--- config.mk ---
export PLATFORM = asap7
export DESIGN_NAME = button_level_conditioner
export DESIGN_NICKNAME = d
export VERILOG_FILES = /design/src/rtl/button_level_conditioner.sv
export SDC_FILE = /design/constraint.sdc
export NUM_CORES = 1
export LEC_CHECK = 0
export ABC_CLOCK_PERIOD_IN_PS = 475
export BUFFER_PORTS_ARGS = -buffer_cell BUFx4_ASAP7_75t_R
export CORE_ASPECT_RATIO = 1.2
export CORE_MARGIN = 1
export CORE_UTILIZATION = 56
export CORNER = WC
export DETAILED_ROUTE_END_ITERATION = 7
export PLACE_DENSITY = 0.78
export SLEW_MARGIN = 0
export SYNTH_ARGS = -nofsm -noshare
export SYNTH_HDL_FRONTEND = slang
export SYNTH_SLANG_ARGS = --single-unit
--- constraint.sdc ---
# times in ps, capacitances in fF
create_clock -name clk -period 475 [get_ports clk]
set_input_delay 47.5 -clock clk [delete_from_list [all_inputs] [get_ports clk]]
set_output_delay 47.5 -clock clk [all_outputs]
set_load 5 [all_outputs]
--- src/rtl/button_level_conditioner.sv ---
// Push-button conditioner: synchronise, debounce, and emit edge and long-press pulses.
// Ports: clk, rst (async active-low), btn_raw in; LEVEL, rise_pulse, fall_pulse, long_pulse out.
module button_level_conditioner #(
    parameter int DB_CYCLES   = 4,
    parameter int CNT_W       = 16,
    parameter int LONG_CYCLES = 20,
    parameter int HOLD_W      = 16
) (
    input  logic clk,
    input  logic rst,
    input  logic btn_raw,
    output logic LEVEL,
    output logic rise_pulse,
    output logic fall_pulse,
    output logic long_pulse
);

    typedef enum logic [1:0] {
        IDLE,
        PRESS_WAIT,
        PRESSED,
        RELEASE_WAIT
    } state_t;

    localparam logic [CNT_W-1:0]  DB_LAST   = CNT_W'(DB_CYCLES - 1);
    localparam logic [HOLD_W-1:0] LONG_LAST = HOLD_W'(LONG_CYCLES - 1);

    logic              r_s1;
    logic              r_sq;
    state_t            r_state;
    logic [CNT_W-1:0]  r_db_cnt;
    logic [HOLD_W-1:0] r_hold_cnt;
    logic              r_fired;

    logic w_level_hi;
    logic w_fall_now;

    // Long-press timing runs in both LEVEL=1 states so a bounce
    // into RELEASE_WAIT does not restart the hold count.
    assign w_level_hi = (r_state == PRESSED) || (r_state == RELEASE_WAIT);
    assign w_fall_now = (r_state == RELEASE_WAIT) && !r_sq &&
                        (r_db_cnt == DB_LAST);

    always_ff @(posedge clk or negedge rst) begin
        if (!rst) begin
            r_s1 <= 1'b0;
            r_sq <= 1'b0;
        end else begin
            r_s1 <= btn_raw;
            r_sq <= r_s1;
        end
    end

    always_ff @(posedge clk or negedge rst) begin
        if (!rst) begin
            r_state    <= IDLE;
            r_db_cnt   <= '0;
            r_hold_cnt <= '0;
            r_fired    <= 1'b0;
            LEVEL      <= 1'b0;
            rise_pulse <= 1'b0;
            fall_pulse <= 1'b0;
            long_pulse <= 1'b0;
        end else begin
            rise_pulse <= 1'b0;
            fall_pulse <= 1'b0;
            long_pulse <= 1'b0;
            case (r_state)
                IDLE: begin
                    if (r_sq) begin
                        r_state  <= PRESS_WAIT;
                        r_db_cnt <= '0;
                    end
                end
                PRESS_WAIT: begin
                    if (!r_sq) begin
                        r_state <= IDLE;
                    end else if (r_db_cnt == DB_LAST) begin
                        r_state    <= PRESSED;
                        LEVEL      <= 1'b1;
                        rise_pulse <= 1'b1;
                        r_hold_cnt <= '0;
                        r_fired    <= 1'b0;
                    end else begin
                        r_db_cnt <= r_db_cnt + CNT_W'(1);
                    end
                end
                PRESSED: begin
                    if (!r_sq) begin
                        r_state  <= RELEASE_WAIT;
                        r_db_cnt <= '0;
                    end
                end
                RELEASE_WAIT: begin
                    if (r_sq) begin
                        r_state <= PRESSED;
                    end else if (r_db_cnt == DB_LAST) begin
                        r_state    <= IDLE;
                        LEVEL      <= 1'b0;
                        fall_pulse <= 1'b1;
                    end else begin
                        r_db_cnt <= r_db_cnt + CNT_W'(1);
                    end
                end
                default: begin
                    r_state <= IDLE;
                    LEVEL   <= 1'b0;
                end
            endcase

            // A fall on the expiry edge suppresses the long pulse.
            if (w_level_hi && !w_fall_now && !r_fired) begin
                if (r_hold_cnt == LONG_LAST) begin
                    long_pulse <= 1'b1;
                    r_fired    <= 1'b1;
                end else begin
                    r_hold_cnt <= r_hold_cnt + HOLD_W'(1);
                end
            end
        end
    end

endmodule
[Yosys cells after proc, flatten, opt, wreduce, memory -nomap -nowiden]
Cells that the tools add are included.
Storage, ports and cells
  register bits after elaboration: 41
  bits of input ports: 3
  word-level logic and storage cells: 73
Operators by class
  add/sub/neg operators: 2
  equal/unequal tests: 13
  multiplexer cells: 35
  reductions and logical operators: 13
Operators with widths (count)
  16-bit two-way mux: 10
  16-bit case mux with 4 select lines: 1
  16-bit by 1-bit adder with 16-bit output, second input constant: 2
  16-bit by 2-bit equality test with 1-bit output, second input constant: 1
  16-bit by 5-bit equality test with 1-bit output, second input constant: 1
  1-bit two-way mux: 16
  2-bit two-way mux: 6
  2-bit inequality test, second input constant: 5
  2-bit case mux with 4 select lines: 1
  4-bit AND reduction: 2
  5-bit AND reduction: 1
  2-bit equality test, second input constant: 2
  1-bit logical AND: 4
  1-bit zero test: 3
  3-bit by 2-bit inequality test with 1-bit output, second input constant: 1
  3-bit inequality test, second input constant: 1
  2-bit by 1-bit equality test with 1-bit output, second input constant: 1
  2-bit zero test: 1
  2-bit by 1-bit inequality test with 1-bit output, second input constant: 1
  1-bit case mux with 2 select lines: 1
  2-bit nonzero test: 1
  1-bit logical OR: 1

[Longest topological paths before layout]
Gate-level depths: netlist (run 1).
  word-level depth: 7
  gate-level depth with buffers: 9
  depth with buffers taken out: 6

[Worst setup path before layout (run 1)]
No wires, ideal clock.
  kind: register to register
  start: register r_db_cnt[0]
  end: register r_db_cnt[14]
  library setup time: 32.4 ps
  data arrival time: 451.4 ps
  setup slack: -8.8 ps
  stages on the path, launching flop included: 7
  path buffers: 1
  clock period less this slack: 483.8 ps
  path through: DFFASRHQNx1 -> OR5x2 -> OR4x1 -> OR4x2 -> OAI21x1 -> OA211x2 -> BUFx6f
Between the ends
  longest elaborated chain between the ends: 4
RTL lines
  start: declaration: line 31  | logic [CNT_W-1:0] r_db_cnt;
  start signal: assignment: line 85  | r_db_cnt <= r_db_cnt + CNT_W'(1);
  start signal: assignment: line 102  | r_db_cnt <= r_db_cnt + CNT_W'(1);
  16-bit by 1-bit adder with 16-bit output / 16-bit by 2-bit equality test with 1-bit output (equally long branches)
  16-bit two-way mux *: line 78, 97
  16-bit two-way mux (on tied branches): line 95, 76
  16-bit case mux with 4 select lines *: line 68  | case (r_state)
Mark *: on every way between the ends. The rest lies on a longest branch, timed or not. The select of a mux whose other input is x is not followed.
A chain may end at the register's enable or synchronous reset.

[Final worst setup path (run 1)]
  start: register r_db_cnt[3]
  end: register r_db_cnt[15]
Same word-level chain as after synthesis.

==> results of run 1 <==
[through the flow]
stage          hold WS [ps]  setup WS [ps]  cells
3_3_place_gp           66.1           19.9    360
2_1_floorplan          19.3          -4.51    281
4_1_cts                7.67           5.39    371
3_5_place_dp           66.2           13.4    360
6_report               6.16           4.57    374
5_1_grt                3.88          -1.57    374
[registers in the layout (all words and copies together), names as in the netlist]
name        cells
fall_pulse      1
rise_pulse      1
LEVEL           1
r_sq            1
r_s1            1
r_hold_cnt     16
long_pulse      1
r_fired         1
r_state         2
r_db_cnt       16
[routing by layer]
metal	global-route usage [%]	part of all wire [%]	up-vias
M1	-	-	958
M2	15.4	33	1374
M3	18.3	57	141
M4	1.61	7.1	20
M5	1.77	1.8	0
M6	0	0	0
M7	0	0	-
[power by group]
group	internal (W)	total, W	switching, W
Combinational	0.0000443	0.000112	0.0000678
Sequential	0.0000714	0.0000807	0.00000919
Clock	0.0000264	0.0000518	0.0000254
Total	0.000142	0.000245	0.000102
[cell type report]
cell class / instances / area [um2]
tie: 41 / 1.79
clock buffer: 8 / 0.919
multi-input combinational: 149 / 15.8
timing repair buffer: 39 / 3.06
inverter: 34 / 1.57
tap: 62 / 1.81
fill: 336 / 19.1
sequential: 41 / 15.5
[worst min path at each step]
stage / slack (ps) / depth (start not counted) / to
final: 6 / 2 / r_db_cnt[15]
after global routing: 4 / 2 / r_db_cnt[9]
after CTS: 8 / 2 / r_db_cnt[11]
after detailed placement: 66 / 1 / r_s1
after global placement: 66 / 1 / r_s1
after floorplan: 19 / 0 / LEVEL
[synthesized netlist by cell type (2+ instances only)]
| cell | n |
|---|---|
| AOI21x1 | 6 |
| INVx2 | 2 |
| AND4x1 | 15 |
| OA211x2 | 7 |
| OR4x1 | 5 |
| OAI21x1 | 5 |
| BUFx2 | 9 |
| AND2x2 | 6 |
| BUFx6f | 3 |
| BUFx3 | 4 |
| AO21x1 | 17 |
| AO221x2 | 2 |
| NAND2x1 | 7 |
| OA21x2 | 5 |
| INVx1 | 31 |
| AND3x1 | 10 |
| AO221x1 | 4 |
| OR2x2 | 5 |
| OR4x2 | 2 |
| OA31x2 | 2 |
| NOR2x1 | 18 |
| NOR3x1 | 2 |
| OR3x1 | 8 |
| DFFASRHQNx1 | 41 |
| OR5x1 | 7 |
| AND5x1 | 7 |
[critical path: stages (launching register included)]
cell	delay (ps)
DFFASRHQNx1	118
OR5x2	105
OR4x1	73
OR5x1	91
NOR3x1	25
OA21x2	33
[kinds of logic after synthesis]
| family | Yosys count | synth area share, % |
|---|---|---|
| other | 1 | 0.127 |
| flip-flops | 41 | 45.2 |
| XOR/XNOR | 1 | 0.466 |
| AND/OR/NAND/NOR | 97 | 28.5 |
| AO/OA/AOI/OAI | 51 | 17.0 |
| buffers and inverters | 50 | 8.77 |
[timing repair]
item | CTS | global route
setup buffers | 0 | 3
hold endpoints to repair | 42 | 0
hold buffers | 3 | 0
gates resized for setup | 0 | 1
setup endpoints to repair | 0 | 2
==> metrics.yaml, run 1 <==
yosys.area.top_type: "DFFASRHQNx1"
grt_overflow: 0
grt_start_max_net_pins: 42
ys.flop_type: "DFFASRHQNx1"
die_x_um: 9.16
rrSetupSlack_ps: 5
seq_area_frac_synth_pct: 45.2
crit_fanout: 5
start_kind: "flop"
cts_root_buf: "BUFx2"
r2r-end: "r_db_cnt[15]"
fin_util_pct: 67.9
m2_length_um: 199
drtIter0Drc: 42
grt.total_usage_pct: 7.73
power.leakage_nw: 413
cts_buffers: 5
clock_latency_ps: 81
finalHoldViolCount: 0
fin_setup_tns_ps: 0
m4_length_um: 42
cp.required_ps: 531
portBuffers: 6
syn_to_final_growth_pct: 17.7
avgSynthCellArea_um2: 0.143
synth_area_leaders: "DFFASRHQNx1, NOR2x1, AND4x1, AO21x1, INVx1"
slew_headroom_pct: 55.8
arrival_ps: 526
netlist.area_leader.share_pct: 45.2
dr_wl_m3_um: 340
worstSetupPathType: "flop to flop"
cts_max_level: 2
tightest_slew_ps: 141
die_y_um: 10.6
fin_crit_sh_pct: 99.0
dp_hpwl_um: 439
coreArea_um2: 59.7
cts_buffer_depth: 2
antenna_cells: 0
routed_wl_um: 595
setup-violations-final: 0
synthDistinctLibCells: 37
power_density_mw_per_mm2: 6050
syn-cell-area_um2: 34.4
first_pass_iters: 4
status: "complete, no violations"
ff2ff_path_depth: 5
final_cell_mix: "DFFASRHQNx1, TIEHIx1, BUFx2, INVx1, NOR2x1"
wire_per_inst_um: 1.59
cts_tree: "done"
power.total_w: 0.000245
initial_core_util_pct: 57.7
synthCells: 241
dieArea_um2: 97.0
clk_pin_slew_ps: 57
grt_pass1_wl_um: 981
yosysWarnings: 1
first_global_vias: 2209
gp_congestion: 0.556
irDropWorstVdd_mv: 1.90
cp-end-kind: "flop"
pin_count: 7
worstReg2RegStart: "r_db_cnt[3]"
final_net_count: 314
rows: 31
drive_above_1_share_pct: 26.9
startpoint: "r_db_cnt[3]"
fin_skew_ps: 8.22
viasPerCell: 6.67
ys_ff_latch: 41
stdcell_area_um2: 40.5
crit_end: "r_db_cnt[15]"
asyncSetResetFlopFracSynth_pct: 100
slew_viol_final: 0
drc: 0
min_path_type: "input pin to async pin"
vias: 2493
fmax_mhz: 2130
place_area_um2: 39.1
ant_nets: 0
drv_cap: 0
cts_sinks: 41
layout_min_cycle_time_ps: 470
(Power assumes the default switching activity.)
==> run 2: changes to the inputs <==
Settings changed: CORE_UTILIZATION 56 to 55, PLACE_DENSITY 0.78 to 0.77.
==> run 2 against run 1 <==
  * Non-clock buffer count fell by 2
  * Worst setup slack improved by 4.9 ps
  * Total power fell by 3.3%
  * Maximum frequency rose by 1.1%
  * Critical path type unchanged
  * Flip-flop and latch count did not move
  * Cell count fell by 0.80%
  * Largest power group unchanged
  * Combinational power barely moved
==> metrics.yaml, run 2 (synthesis gave the netlist of run 1 again) <==
p_int_w: 0.000133
clk_pin_slew_ps: 57
portBuffers: 6
antenna_cells: 0
power_density_mw_per_mm2: 5900
grt_start_max_net_pins: 42
p_clk_share_pct: 17.7
dieArea_um2: 98.3
clock_latency_ps: 81
crit_fanout: 15
tightest_slew_ps: 147
fin_setup_tns_ps: 0
seq_power_share_pct: 34.1
viasPerCell: 6.57
cts_buffers: 5
rows: 31
layout_min_cycle_time_ps: 466
grt_pass1_wl_um: 1040
dp_hpwl_um: 449
final_cell_mix: "DFFASRHQNx1, TIEHIx1, BUFx2, INVx1, NOR2x1"
initial_core_util_pct: 57.3
cts_tree: "done"
coreArea_um2: 60.1
drive_above_1_share_pct: 26.2
drv_cap: 0
die_x_um: 9.22
first_pass_iters: 4
die_y_um: 10.7
drtIter0Drc: 30
cts_buffer_depth: 2
vias: 2437
power.total_w: 0.000237
gp_congestion: 0.551
setup-violations-final: 0
drc: 0
worstSetupPathType: "flop to flop"
slew_headroom_pct: 54.1
power.leakage_nw: 403
power_frac_comb_pct: 48.2
rsz0062_at_grt: "false"
switching_power_w: 0.000104
final_net_count: 312
fmax_mhz: 2150
cp-end-kind: "flop"
status: "complete, no violations"
ant_nets: 0
n_fill_cell: 343
grt.total_usage_pct: 8.11
min_path_type: "input pin to async pin"
p_sw_share_pct: 43.8
arrival_ps: 521
slew_viol_final: 0
cts_max_level: 2
routed_wl_um: 600
cp.required_ps: 530
multiInputGateArea_um2: 15.8
finalHoldViolCount: 0
layout.area.seq_um2: 15.5
start_kind: "flop"
grt_overflow: 0
syn_to_final_growth_pct: 16.5
largestRegisters: "r_db_cnt: 16 flops, r_hold_cnt: 16 flops, r_state: 2 flops"
fin_skew_ps: 10.1
cts_root_buf: "BUFx2"
wire_per_inst_um: 1.62
first_global_vias: 2397
irDropWorstVdd_mv: 2.29
pin_count: 7
fin_crit_sh_pct: 98.0
cts_sinks: 41
run 2: cell count changes in the layout (fill, tap and decap cells not counted):
cell / change
BUFx3: -2
BUFx2: -1
BUFx8: -2
BUFx4f: +1
INVx3: +1
run 2: power groups by stage:
stage / Combinational (W) / Sequential [W] / Clock (W)
floorplan: 0.0000921 / 0.0000854 / 0
CTS: 0.000113 / 0.0000809 / 0.0000425
global route: 0.000120 / 0.0000819 / 0.0000442
finish: 0.000114 / 0.0000808 / 0.0000420
global placement: 0.000111 / 0.0000823 / 0
detailed placement: 0.000112 / 0.0000827 / 0
run 2: layout make-up:
class                   instances  share of cell area (%)
clock buffers                   6                    1.42
clock inverters                 1                   0.182
inverters                      34                    3.93
multi-input cells             149                    39.4
flip-flops and latches         41                    38.7
well taps                      62                    4.51
tie cells                      41                    4.47
repair buffers                 37                    7.31
run 2: per-stage QoR:
stage | hold WS (ps) | util [%] | std cells | instance area (um2) | setup slack, ps
2_1_floorplan | 19.3 | - | 281 | 36.2 | -4.51
4_1_cts | 6.36 | 66.7 | 371 | 40.1 | 5.10
3_5_place_dp | 66.1 | 65.2 | 361 | 39.2 | 13.7
5_1_grt | 5.71 | 66.7 | 371 | 40.1 | 0.323
3_3_place_gp | 66.1 | 65.2 | 361 | 39.2 | 15.9
6_report | 5.41 | 66.7 | 371 | 40.1 | 9.50
run 2: timing repair:
item                                    CTS  global route
hold buffers                              3             0
gates resized for setup                   0             1
hold endpoints to repair                 42             0
setup buffers                             0             0
endpoints found under the setup margin    0             1
run 2: per-layer routing:
layer | vias to the layer above | track usage [%] | routed length [um]
M1 | 954 | - | -
M2 | 1377 | 15.2 | 205
M3 | 93 | 19.5 | 348
M4 | 13 | 1.80 | 30
M5 | 0 | 2.51 | 15
M6 | 0 | 0 | 0
M7 | - | 0 | 0
run 2: critical path, stage by stage, from the launching register on:
cell	delay, ps
DFFASRHQNx1	108
AND4x1	51
AND5x1	93
AO21x1	62
BUFx4f	56
OA21x2	41
OA21x2	30
run 2: final timing paths:
check | slack (ps) | depth (start not counted) | end | start
worst max-delay path | 9 | 6 | r_db_cnt[15] | r_db_cnt[3]
worst min-delay path | 5 | 2 | r_db_cnt[12] | rst
worst max register to register | 9 | 6 | r_db_cnt[15] | r_db_cnt[3]
worst min register to register | 67 | 1 | r_sq | r_s1
max in group asynchronous | 420 | 2 | r_sq | rst
min in group clk | 25 | 3 | r_s1 | btn_raw
==> run 3: changes to the inputs <==
Settings changed: HOLD_SLACK_MARGIN set to 8.0.
==> run 3 against run 2 <==
  * Clock power is essentially flat
  * Hold slack gained 20 ps
  * Critical path depth is the same
  * Largest cell class unchanged
==> metrics.yaml, run 3 (synthesis gave the netlist of run 1 again) <==
status: "complete, no violations"
postCtsSetupRepairBufs: 0
crit_chain: "AND4x1 -> AND5x1 -> AO21x1 -> BUFx4f -> OA21x2 -> OA21x2"
fin_skew_ps: 10.3
worstSetupPathType: "flop to flop"
dieArea_um2: 98.3
drtIter0Drc: 29
initial_core_util_pct: 57.3
layout.area.seq_um2: 15.5
finalHoldViolCount: 0
multiInputGateArea_um2: 15.8
cts_root_buf: "BUFx2"
grt_overflow: 0
coreArea_um2: 60.1
grt.total_usage_pct: 8.28
wire_per_inst_um: 1.64
fmax_mhz: 2150
cp.required_ps: 531
tightest_slew_ps: 181
cp-end-kind: "flop"
slowest_delay_ps: 108
setup-violations-final: 0
power_density_mw_per_mm2: 5880
slowest_stage: "DFFASRHQNx1"
final_cell_mix: "DFFASRHQNx1, TIEHIx1, BUFx2, INVx1, NOR2x1"
vias: 2513
die_y_um: 10.7
routed_wl_um: 614
syn_to_final_growth_pct: 17.2
cts_sinks: 41
cts_max_level: 2
cts_tree: "done"
clock_latency_ps: 82
power.total_w: 0.000237
die_x_um: 9.22
first_pass_iters: 3
antenna_cells: 0
drive_above_1_share_pct: 26.9
arrival_ps: 521
dp_hpwl_um: 449
layout_min_cycle_time_ps: 465
clk_pin_slew_ps: 52
slew_viol_final: 0
fin_crit_sh_pct: 98.0
rows: 31
cts_buffer_depth: 2
drc: 0
first_global_vias: 2413
final_net_count: 315
n_fill_cell: 340
grt_pass1_wl_um: 1060
gp_congestion: 0.551
min_path_type: "input pin to flop"
holdWs_ps: 25.0
ant_nets: 0
grt_start_max_net_pins: 27
viasPerCell: 6.72
largestRegisters: "r_db_cnt: 16 flops, r_hold_cnt: 16 flops, r_state: 2 flops"
portBuffers: 6
crit_fanout: 15
slew_headroom_pct: 43.6
start_kind: "flop"
pin_count: 7
cts_buffers: 5
irDropWorstVdd_mv: 2.21
power.leakage_nw: 406
drv_cap: 0
cp_common_cell: "OA21x2"
[run 3: cell count changes in the layout (fill, tap and decap cells not counted), sizes merged]
cell	before	now
BUF	43	46
[run 3: final timing paths]
path | from | slack, ps | depth (start not counted) | endpoint
setup / recovery | r_db_cnt[3] | 10 | 6 | r_db_cnt[15]
hold / removal | btn_raw | 25 | 3 | r_s1
setup reg to reg | r_db_cnt[3] | 10 | 6 | r_db_cnt[15]
hold reg to reg | r_s1 | 67 | 1 | r_sq
max in group asynchronous | rst | 297 | 5 | r_db_cnt[14]
min in group asynchronous | rst | 31 | 4 | r_db_cnt[7]
[run 3: per-layer routing]
metal  global-route usage (%)  up-vias  routed length, um
M1                          -      960                  -
M2                       15.9     1414                206
M3                       19.7      123                351
M4                       1.80       16                 40
M5                       2.51        0                 15
M6                          0        0                  0
M7                          0        -                  0
[run 3: repair_timing]
action,CTS,global route
hold buffers,6,0
hold endpoints to repair,42,0
endpoints found under the setup margin,0,1
gates resized for setup,0,1
[run 3: final cells by class]
class                      instances  share of cell area (%)
multi-input combinational        149                    39.2
clock buffer                       6                    1.41
sequential                        41                    38.5
tie                               41                    4.45
tap                               62                    4.48
inverter                          34                    3.90
clock inverter                     1                   0.181
timing repair buffer              40                    7.81
[run 3: per-stage QoR]
step	TNS, ps	cell area [um2]	utilization, %	instances	setup WS (ps)
floorplan	-4.51	36.2	-	281	-4.51
detailed placement	0	39.2	65.2	361	13.7
finish	0	40.3	67.1	374	9.68
global placement	0	39.2	65.2	361	15.9
global route	-0.0874	40.3	67.1	374	-0.0874
CTS	0	40.3	67.0	374	5.10
[run 3: power breakdown]
part           total (W)  internal, W  switching (W)
clock network  0.0000419    0.0000161      0.0000258
registers      0.0000809    0.0000714     0.00000936
logic           0.000114    0.0000453      0.0000688
total           0.000237     0.000133       0.000104
[run 3: worst max-delay path: cells and delay by family, from the launching register on]
family	cells	cell delay (ps)
AND/OR/NAND/NOR	2	143
AO/OA/AOI/OAI	3	133
flip-flops	1	108
buffers and inverters	1	55
